`src/rtl/coproc_pkg.sv`:
```
// coproc_pkg: definitions shared by the matrix coprocessor and its host-side issuer.
// Holds the opcode constants, the issuer FSM state encoding and the opcode field
// location inside a 32-bit instruction word.
package coproc_pkg;

    // Opcode field sits in the low nibble of every instruction word.
    localparam int OPCODE_LSB = 0;
    localparam int OPCODE_W   = 4;

    // Opcode constants, shared with the coprocessor top.
    localparam logic [3:0] OP_READ   = 4'd1;
    localparam logic [3:0] OP_WRITE  = 4'd2;
    localparam logic [3:0] OP_SUM    = 4'd3;
    localparam logic [3:0] OP_SUB    = 4'd4;
    localparam logic [3:0] OP_MUL    = 4'd5;
    localparam logic [3:0] OP_TRANSP = 4'd6;
    localparam logic [3:0] OP_SCALE  = 4'd7;
    localparam logic [3:0] OP_TRACE  = 4'd8;
    localparam logic [3:0] OP_DET2   = 4'd9;
    localparam logic [3:0] OP_DET3   = 4'd10;
    localparam logic [3:0] OP_DET4   = 4'd11;
    localparam logic [3:0] OP_DET5   = 4'd12;

    // Issuer FSM state encoding.
    localparam logic [1:0] ST_IDLE   = 2'd0;
    localparam logic [1:0] ST_ISSUE  = 2'd1;
    localparam logic [1:0] ST_WAIT   = 2'd2;
    localparam logic [1:0] ST_RESULT = 2'd3;

    // Extract the opcode field from an instruction word.
    function automatic logic [OPCODE_W-1:0] get_opcode(input logic [31:0] word);
        return word[OPCODE_LSB +: OPCODE_W];
    endfunction

endpackage

```
`src/rtl/coproc_issuer_fifo.sv`:
```
// instr_fifo: DEPTH-entry, 32-bit instruction buffer with wrap-around pointers.
// A push while full is dropped; a simultaneous push and pop leave the count unchanged.
module instr_fifo #(
    parameter int DEPTH = 8
) (
    input  logic        clk,
    input  logic        rst,
    input  logic        push,
    input  logic [31:0] push_data,
    input  logic        pop,
    output logic [31:0] pop_data,
    output logic        full,
    output logic        empty
);

    localparam int AW = $clog2(DEPTH);
    localparam logic [AW-1:0] PTR_ONE = 1;
    localparam logic [AW:0]   CNT_ONE = 1;
    localparam logic [AW:0]   CNT_MAX = DEPTH[AW:0];

    logic [31:0]   mem_q [DEPTH];
    logic [AW-1:0] wr_ptr_q, wr_ptr_d;
    logic [AW-1:0] rd_ptr_q, rd_ptr_d;
    logic [AW:0]   count_q, count_d;
    logic          do_push, do_pop;

    assign full     = (count_q == CNT_MAX);
    assign empty    = (count_q == '0);
    assign do_push  = push && !full;
    assign do_pop   = pop && !empty;
    assign pop_data = mem_q[rd_ptr_q];

    // Next-state pointers and occupancy; DEPTH is a power of two so pointers wrap naturally.
    always_comb begin
        // NOTE: every output gets a default first so no path leaves it unassigned (no latch).
        wr_ptr_d = wr_ptr_q;
        rd_ptr_d = rd_ptr_q;
        count_d  = count_q;
        if (do_push) wr_ptr_d = wr_ptr_q + PTR_ONE;
        if (do_pop)  rd_ptr_d = rd_ptr_q + PTR_ONE;
        case ({do_push, do_pop})
            2'b10:   count_d = count_q + CNT_ONE;
            2'b01:   count_d = count_q - CNT_ONE;
            default: count_d = count_q;
        endcase
    end

    // Pointer and occupancy registers.
    always_ff @(posedge clk or posedge rst) begin
        // NOTE: sequential state uses non-blocking assignments so all flops update together.
        if (rst) begin
            wr_ptr_q <= '0;
            rd_ptr_q <= '0;
            count_q  <= '0;
        end else begin
            wr_ptr_q <= wr_ptr_d;
            rd_ptr_q <= rd_ptr_d;
            count_q  <= count_d;
        end
    end

    // Storage write port.
    always_ff @(posedge clk) begin
        // NOTE: storage is not reset; empty/full come from the reset pointers, so stale words are never read.
        if (do_push) mem_q[wr_ptr_q] <= push_data;
    end

endmodule

```
`src/rtl/coproc_issuer.sv`:
```
// coproc_issuer: buffers host instructions and issues them one at a time to the
// matrix coprocessor, waiting for its done strobe; READ results go back to the
// host over a valid/ready channel.
// Optional watchdog: define COPROC_ISSUER_TIMEOUT_EN to abandon an instruction
// after TIMEOUT cycles in WAIT and raise the sticky timeout flag.
module coproc_issuer
    import coproc_pkg::*;
#(
    parameter int DEPTH   = 8,
    parameter int TIMEOUT = 1024
) (
    input  logic        clk,
    input  logic        rst,
    input  logic        wr_en,
    input  logic [31:0] wr_data,
    output logic        full,
    output logic [31:0] instruction,
    output logic        activate_instruction,
    input  logic        done,
    input  logic [7:0]  data_out,
    output logic        rd_valid,
    output logic [7:0]  rd_data,
    input  logic        rd_ready,
    output logic        busy,
    output logic        timeout
);

    // Reject configurations the FIFO pointers and watchdog cannot represent.
    if (DEPTH < 2 || (DEPTH & (DEPTH - 1)) != 0) begin : g_bad_depth
        $error("coproc_issuer: DEPTH must be a power of two >= 2");
    end
    if (TIMEOUT < 2) begin : g_bad_timeout
        $error("coproc_issuer: TIMEOUT must be >= 2");
    end

    logic [1:0]  state_q, state_d;
    logic [31:0] instr_q, instr_d;
    logic        rd_valid_q, rd_valid_d;
    logic [7:0]  rd_data_q, rd_data_d;
    logic        fifo_pop, fifo_empty;
    logic [31:0] fifo_data;
    logic        wd_expired;

    instr_fifo #(.DEPTH(DEPTH)) u_fifo (
        .clk       (clk),
        .rst       (rst),
        .push      (wr_en),
        .push_data (wr_data),
        .pop       (fifo_pop),
        .pop_data  (fifo_data),
        .full      (full),
        .empty     (fifo_empty)
    );

`ifdef COPROC_ISSUER_TIMEOUT_EN
    localparam int WD_W = $clog2(TIMEOUT);
    localparam logic [WD_W-1:0] WD_LAST = WD_W'(TIMEOUT - 1);
    localparam logic [WD_W-1:0] WD_ONE  = 1;

    logic [WD_W-1:0] wd_cnt_q, wd_cnt_d;
    logic            timeout_q, timeout_d;

    // Expiry fires in the TIMEOUT-th WAIT cycle when done is still absent.
    assign wd_expired = (state_q == ST_WAIT) && !done && (wd_cnt_q == WD_LAST);
    assign timeout    = timeout_q;

    // Watchdog: cleared in ISSUE (entry to WAIT), counts each WAIT cycle without done.
    always_comb begin
        wd_cnt_d  = wd_cnt_q;
        timeout_d = timeout_q;
        if (state_q == ST_ISSUE) begin
            wd_cnt_d = '0;
        end else if (state_q == ST_WAIT && !done) begin
            if (wd_expired) timeout_d = 1'b1;
            else            wd_cnt_d  = wd_cnt_q + WD_ONE;
        end
    end

    // Watchdog registers; the flag is sticky until reset.
    always_ff @(posedge clk or posedge rst) begin
        if (rst) begin
            wd_cnt_q  <= '0;
            timeout_q <= 1'b0;
        end else begin
            wd_cnt_q  <= wd_cnt_d;
            timeout_q <= timeout_d;
        end
    end
`else
    assign wd_expired = 1'b0;
    assign timeout    = 1'b0;
`endif

    // Issue FSM: pop in IDLE, strobe in ISSUE, wait for done, hold READ results.
    always_comb begin
        state_d    = state_q;
        instr_d    = instr_q;
        rd_valid_d = rd_valid_q;
        rd_data_d  = rd_data_q;
        fifo_pop   = 1'b0;
        case (state_q)
            ST_IDLE: begin
                if (!fifo_empty) begin
                    fifo_pop = 1'b1;
                    instr_d  = fifo_data;
                    state_d  = ST_ISSUE;
                end
            end
            ST_ISSUE: begin
                // done in this cycle belongs to no instruction of ours and is ignored.
                state_d = ST_WAIT;
            end
            ST_WAIT: begin
                if (done) begin
                    if (get_opcode(instr_q) == OP_READ) begin
                        rd_data_d  = data_out;
                        rd_valid_d = 1'b1;
                        state_d    = ST_RESULT;
                    end else begin
                        state_d = ST_IDLE;
                    end
                end else if (wd_expired) begin
                    state_d = ST_IDLE;
                end
            end
            ST_RESULT: begin
                if (rd_ready) begin
                    rd_valid_d = 1'b0;
                    state_d    = ST_IDLE;
                end
            end
            default: state_d = ST_IDLE;
        endcase
    end

    // FSM, held instruction and result registers.
    always_ff @(posedge clk or posedge rst) begin
        if (rst) begin
            state_q    <= ST_IDLE;
            instr_q    <= '0;
            rd_valid_q <= 1'b0;
            rd_data_q  <= '0;
        end else begin
            state_q    <= state_d;
            instr_q    <= instr_d;
            rd_valid_q <= rd_valid_d;
            rd_data_q  <= rd_data_d;
        end
    end

    assign instruction          = instr_q;
    assign activate_instruction = (state_q == ST_ISSUE);
    assign rd_valid             = rd_valid_q;
    assign rd_data              = rd_data_q;
    assign busy                 = (state_q != ST_IDLE) || !fifo_empty;

endmodule

```
`config.mk`:
```
export PLATFORM = asap7
export DESIGN_NAME = coproc_issuer
export DESIGN_NICKNAME = d
export VERILOG_FILES = /design/src/rtl/coproc_pkg.sv /design/src/rtl/coproc_issuer_fifo.sv /design/src/rtl/coproc_issuer.sv
export SDC_FILE = /design/constraint.sdc
export NUM_CORES = 1
export LEC_CHECK = 0
export ABC_CLOCK_PERIOD_IN_PS = 853
export BUFFER_PORTS_ARGS = -buffer_cell BUFx3_ASAP7_75t_R
export CAP_MARGIN = 0
export CELL_PAD_IN_SITES_DETAIL_PLACEMENT = 1
export CELL_PAD_IN_SITES_GLOBAL_PLACEMENT = 1
export CORE_ASPECT_RATIO = 0.7
export CORE_UTILIZATION = 49
export CORNER = WC
export CTS_CLUSTER_SIZE = 10
export DETAILED_ROUTE_END_ITERATION = 7
export PLACE_DENSITY_LB_ADDON = 0.1
export RECOVER_POWER = 100
export SLEW_MARGIN = 20
export SYNTH_ARGS = -nofsm -noshare
export SYNTH_HDL_FRONTEND = slang
export SYNTH_HIERARCHICAL = 1
export SYNTH_MINIMUM_KEEP_SIZE = 0
export SYNTH_SLANG_ARGS = --single-unit
```
`constraint.sdc`:
```
# times in ps, capacitances in fF
create_clock -name clk -period 853 [get_ports clk]
set_clock_uncertainty 10 [all_clocks]
set_input_delay 42.65 -clock clk [delete_from_list [all_inputs] [get_ports clk]]
set_output_delay 42.65 -clock clk [all_outputs]
set_load 5 [all_outputs]
```
==> results_dict.tcl, run 1 <==
set metrics [dict create \
    status "complete, but fails checks" \
    violations "slew limit" \
    slew_headroom_pct -99.3 \
    synth_comb_area_leader "compound AO/OA/AOI/OAI gates" \
    critPathLaunchType "register" \
    grt_usage_pct 11.4 \
    arrival_ps 823 \
    maxCapViolCount 0 \
    antennaDiodeCount 0 \
    wirelength_mm 5.05 \
    grt_setup_unrepaired "no" \
    synthCells 1651 \
    cts_resized 0 \
    setup.worst_path.end_class "register" \
    worst_path_max_delay_cell "BUFx2" \
    synth_xor_area_share_pct 0.598 \
    r2r_end "u_fifo/mem_q[1][17]" \
    ff2ff_setup_slack_ps 116 \
    leakagePower_nw 2610 \
    drv_slew 163 \
    clk_pin_slew_ps 16 \
    tns_ps 0 \
    crit_family "buffers and inverters" \
    drtPass1Iterations 4 \
    hold_start "wr_data[5]" \
    num_rows 64 \
    max_stage_delay_ps 278 \
    root_buffer "BUFx8" \
    overflow 0 \
    yosysSeqAreaShare_pct 44.1 \
    crit_fanout 66 \
    ir_drop_uv 3020 \
    synth_top_flop_cell "DFFHQNx1" \
    worstMarginPinSlew_ps 638 \
    synth.distinct_cells 39 \
    synthArstFlopShare_pct 17.2 \
    yosysWarnings 33 \
    reg2reg_depth 5 \
    cts_tree "built" \
    power_mw 2.09 \
    hold_viol 0 \
    cts_buffers 36 \
    fp.dieArea_um2 527 \
    synth_adder_area_share_pct 0.0951 \
    avgViaCountPerCell 7.78 \
    drive_gt1_share_pct 32.7 \
    initial_core_util_pct 49.8 \
    required_ps 939 \
    gp_congestion 0.538 \
    die_x_um 27.0 \
    wl_per_cell_um 2.56 \
    coreArea_um2 431 \
    ys_ff_latch 309 \
    grt_pass1_wl_mm 7.71 \
    finalCriticalPeriod_ps 737 \
    grt_pass1_vias 13900 \
    num_io_pins 90 \
    dp_hpwl_mm 2.82 \
    power_density_mw_per_mm2 8830 \
    synth.avg_cell_area_um2 0.130 \
    hold_end "u_fifo/mem_q[0][5]" \
    final_net_count 1872 \
    cts_max_level 2 \
    timing.rr.start "u_fifo/wr_ptr_q[0]" \
    clock_latency_ps 124 \
    dieHeight_um 19.5 \
    vias 15300 \
    io_buffers 88 \
    path_buf_inv 2 \
    synth_compound_area_share_pct 26.9 \
    grt_max_degree 78 \
    min_path_cells 4 \
    ant_nets 0 \
    synth-simple-area-share_pct 17.8 \
    drc 0 \
    numClockSinks 309 \
    syn_area_um2 215 \
    crit_type "reg -> reg" \
    crit_chain "INVx1, AND3x1, BUFx2, AND2x4, AO21x1" \
    hp-class "in -> reg" \
    syn_to_final_growth_pct 10.1 \
    initialDrtViolationCount 242 \
    fmax_mhz 1360 \
    period_share_pct 86.4 \
    setup_viol 0 \
    cts_max_path_buffers 3 \
]
## sequential cells by signal, indices dropped and copies added (netlist names)
| name | flops |
|---|---|
| u_fifo/mem_q | 256 |
| instruction | 32 |
| rd_data | 8 |
| u_fifo/count_q | 4 |
| u_fifo/rd_ptr_q | 3 |
| u_fifo/wr_ptr_q | 3 |
| state_q | 2 |
| rd_valid | 1 |
## worst max path at each step
| stage | startpoint | endpoint | cells after the start |
|---|---|---|---|
| floorplan | u_fifo/count_q[1] | u_fifo/count_q[2] | 14 |
| global placement | u_fifo/count_q[1] | u_fifo/count_q[2] | 11 |
| detailed placement | u_fifo/count_q[1] | u_fifo/count_q[2] | 11 |
| CTS | u_fifo/count_q[1] | u_fifo/count_q[2] | 11 |
| global route | u_fifo/wr_ptr_q[0] | u_fifo/mem_q[1][20] | 5 |
| finish | u_fifo/wr_ptr_q[0] | u_fifo/mem_q[1][17] | 5 |
## per-stage QoR
stage | hold WS [ps] | std cells | instance area, um2 | utilization (%) | setup WS, ps
2_1_floorplan | 37.3 | 1702 | 217 | - | 231
3_3_place_gp | 70.9 | 1805 | 217 | 50.3 | 176
3_5_place_dp | 71.1 | 1807 | 217 | 50.4 | 160
4_1_cts | 3.28 | 1965 | 237 | 55.0 | 160
5_1_grt | 2.99 | 1969 | 236 | 54.8 | 96.4
6_report | 7.22 | 1969 | 236 | 54.8 | 116
## routing by layer
layer | share of wire, % | routed length, um | track usage (%) | vias up
M7 | 0 | 0 | 0 | -
M6 | 0 | 0 | 0 | 0
M5 | 2.1 | 107 | 1.82 | 0
M4 | 7.1 | 357 | 1.97 | 116
M3 | 46 | 2330 | 21.9 | 709
M2 | 45 | 2260 | 29.7 | 8702
M1 | - | - | - | 5796
## layout make-up
type                       count  area, um2
tie                           54       2.36
clock buffer                  53       12.3
timing repair buffer         224       17.6
inverter                     189       8.37
fill                        3043        195
tap                          128       3.73
sequential                   309       94.7
multi-input combinational   1012       97.3
## Yosys cell counts (39+ instances only)
library cell  count  share of area (%)
NOR2x1           67                2.7
OA211x2         100                5.4
OR3x1            39                1.6
AO21x2           60                2.9
AOI21x1          64                3.5
INVx1           185                3.8
DFFASRHQNx1      53                9.4
AO21x1          238                9.7
OA21x2          107                5.1
DFFHQNx1        256                 35
BUFx3            39                1.6
BUFx2            65                2.2
AND3x1          136                5.5
NAND2x1         135                5.5
## worst reg2reg max path, delay by kind of cell (launching register included)
family | cells | stage delay, ps
AND/OR/NAND/NOR | 2 | 219
AO/OA/AOI/OAI | 1 | 59
buffers and inverters | 2 | 322
flip-flops | 1 | 99
## repair_timing
item                                   CTS  global route
setup buffers                            0             0
hold buffers                           105             0
endpoints found under the hold margin  305             0
## cells by family (layout without fill, tap and decap cells)
group | after synthesis | after routing
AOI/OAI and AO/OA | 575 | 575
xor gates and xnor gates | 8 | 8
other | 3 | 54
adders and majority gates | 1 | 1
DFF | 309 | 309
buffers and inverters | 327 | 466
and+or+nand+nor | 428 | 428
## cell usage in the layout, fill, tap and decap left out, types with 3 or more instances in the layout
master         n
XNOR2x2        6
AND3x1       136
BUFx16f       32
DFFASRHQNx1   53
AO21x2        60
NOR2x1        67
OR2x2         32
OR3x1         39
AOI21x1       64
NAND2x1      136
OA21x2       107
OAI21x1        3
BUFx8          5
BUFx2        184
BUFx3         48
BUFx6f         6
AND2x2         6
OA211x2      100
INVx1        185
AO21x1       238
TIEHIx1       53
DFFHQNx1     256
## power breakdown
part / internal (mW) / switching, mW / total [mW]
combinational: 0.498 / 0.486 / 0.986
clock: 0.229 / 0.134 / 0.364
sequential: 0.644 / 0.0942 / 0.739
total: 1.37 / 0.715 / 2.09
Power figures use the tool's default switching activity.
==> run 2: changes to the inputs <==
- PLACE_DENSITY: default -> 0.9
- PLACE_DENSITY_LB_ADDON: 0.1 -> default
==> run 2 against run 1 <==
Sequential share of layout area decreased by 0.27 points. Flip-flop and latch count unchanged. First-iteration DRC count increased by 75%. Clock power increased by 3%. Wire length increased by 5.5%. Power increased by 2.0%. Setup slack got worse by 17 ps. Sequential power increased by 1%. Hold slack got worse by 1.8 ps. Non-clock buffer count increased by 5. The run still ends with slew limit unresolved. Highest routed layer unchanged. Final cell count increased by 0.30%. Global-route usage increased by 0.11 points.
==> results_dict.tcl, run 2 (synthesis gave the netlist of run 1 again) <==
set metrics [dict create \
    tns_ps 0 \
    period_share_pct 88.4 \
    worst_path_max_delay_cell "DFFASRHQNx1" \
    top_register "u_fifo/mem_q" \
    hp-class "in -> reg" \
    dp_cells 1804 \
    worstMarginPinSlew_ps 481 \
    antennaDiodeCount 0 \
    drt-m2-wl_mm 1.98 \
    clk_pin_slew_ps 16 \
    root_buffer "BUFx8" \
    min_path_cells 4 \
    ant_nets 0 \
    setup_viol 0 \
    arrival_ps 852 \
    drtPass1Iterations 4 \
    reg2reg_depth 9 \
    leakagePower_nw 2640 \
    setup.worst_path.end_class "register" \
    wl_per_cell_um 2.70 \
    avgViaCountPerCell 8.05 \
    power.switching_uw 742 \
    cts_max_level 2 \
    crit_fanout 44 \
    cts_buffers 36 \
    grt_pass1_wl_mm 7.87 \
    dp_slack_ps 140 \
    drv_slew 219 \
    hold_viol 0 \
    largest_register_ffs 256 \
    power_mw 2.13 \
    slew_headroom_pct -50.4 \
    syn_to_final_growth_pct 10.9 \
    p_seq_share_pct 35.1 \
    fin_ws_ps 98.9 \
    overflow 0 \
    route.m4.wl_um 558 \
    grt_setup_unrepaired "no" \
    ir_drop_uv 2570 \
    grt_max_degree 89 \
    status "complete, but fails checks" \
    p_clk_share_pct 17.6 \
    seq_area_um2 94.7 \
    finalCriticalPeriod_ps 754 \
    critPathLaunchType "register" \
    grt_pass1_vias 15100 \
    crit_type "reg -> reg" \
    num_io_pins 90 \
    crit_chain "BUFx2, BUFx2, BUFx16f, NAND2x1, OA211x2, OR3x1, OA21x2, OR2x2, OA21x2" \
    dieHeight_um 19.5 \
    initial_core_util_pct 49.8 \
    layoutNonFillerInstCount 1975 \
    final_common_cell "DFFHQNx1" \
    placed_area_um2 217 \
    final_net_count 1877 \
    final_cell_mix "DFFHQNx1, AO21x1, INVx1" \
    fillers 2924 \
    multi_input_area_um2 97.2 \
    internal_power_mw 1.38 \
    coreArea_um2 431 \
    stdcell_area_um2 238 \
    violations "slew limit" \
    swShare_pct 34.9 \
    p_comb_share_pct 47.2 \
    num_rows 64 \
    wl_m3_mm 2.64 \
    drc 0 \
    required_ps 951 \
    fp.dieArea_um2 527 \
    fmax_mhz 1330 \
    wirelength_mm 5.33 \
    clock_latency_ps 128 \
    vias 15900 \
    die_x_um 27.0 \
    io_buffers 88 \
    cts_tree "built" \
    gp_congestion 0.553 \
    drive_gt1_share_pct 32.9 \
    maxCapViolCount 0 \
    cts_max_path_buffers 3 \
    max_stage_delay_ps 156 \
    power_density_mw_per_mm2 8950 \
    cts_resized 0 \
    dp_hpwl_mm 2.83 \
    highest_layer "M5" \
    initialDrtViolationCount 423 \
    grt_usage_pct 11.5 \
    numClockSinks 309 \
]
run 2: cell types whose count changed in the layout (fill, tap and decap cells not counted), moves of 2 or more:
cell / before / now
BUFx16f: 32 / 34
BUFx6f: 6 / 4
BUFx12f: 0 / 2
BUFx10: 0 / 2
run 2: timing repair:
action                    in CTS  in global routing
setup buffers                  0                  0
hold endpoints to repair     295                  0
hold buffers                 105                  0
run 2: final timing paths:
kind	start	to	slack [ps]
min in group asynchronous	rst	u_fifo/rd_ptr_q[0]	28
max	u_fifo/rd_ptr_q[1]	instruction[20]	99
min reg2reg	u_fifo/mem_q[2][20]	u_fifo/mem_q[2][20]	87
max in group asynchronous	rst	instruction[17]	525
max reg2reg	u_fifo/rd_ptr_q[1]	instruction[20]	99
min	wr_data[10]	u_fifo/mem_q[4][10]	5
run 2: per-layer routing:
metal,track usage [%],up-vias
M7,0,-
M6,0,0
M5,2.17,0
M4,2.35,164
M3,24.2,1056
M2,26.8,8869
M1,-,5807
run 2: per-stage QoR:
step / utilization, % / hold slack, ps
floorplan: - / 37.3
global placement: 50.2 / 71.1
detailed placement: 50.3 / 71.5
CTS: 55.1 / 1.47
global route: 55.2 / 0.133
finish: 55.2 / 5.42
run 2: cell type report:
class | count | share of cell area (%)
clock buffer | 52 | 5.24
clock inverter | 2 | 0.178
inverter | 189 | 3.52
multi-input combinational | 1012 | 40.8
sequential | 309 | 39.8
tap | 128 | 1.57
tie | 54 | 0.992
timing repair buffer | 229 | 7.86
run 2: power groups by stage:
| stage | logic (mW) | clock network [mW] | registers, mW |
|---|---|---|---|
| 2_1_floorplan | 0.905 | 0 | 0.735 |
| 5_1_grt | 1.04 | 0.388 | 0.756 |
| 3_5_place_dp | 0.968 | 0 | 0.753 |
| 6_report | 1.01 | 0.375 | 0.748 |
| 4_1_cts | 0.985 | 0.374 | 0.745 |
| 3_3_place_gp | 0.950 | 0 | 0.748 |
run 2: worst max-delay path, delay by kind of cell (launching register included):
| family | cells | cell delay [ps] |
|---|---|---|
| flip-flops | 1 | 156 |
| AND/OR/NAND/NOR | 3 | 103 |
| AO/OA/AOI/OAI | 3 | 111 |
| buffers and inverters | 3 | 316 |
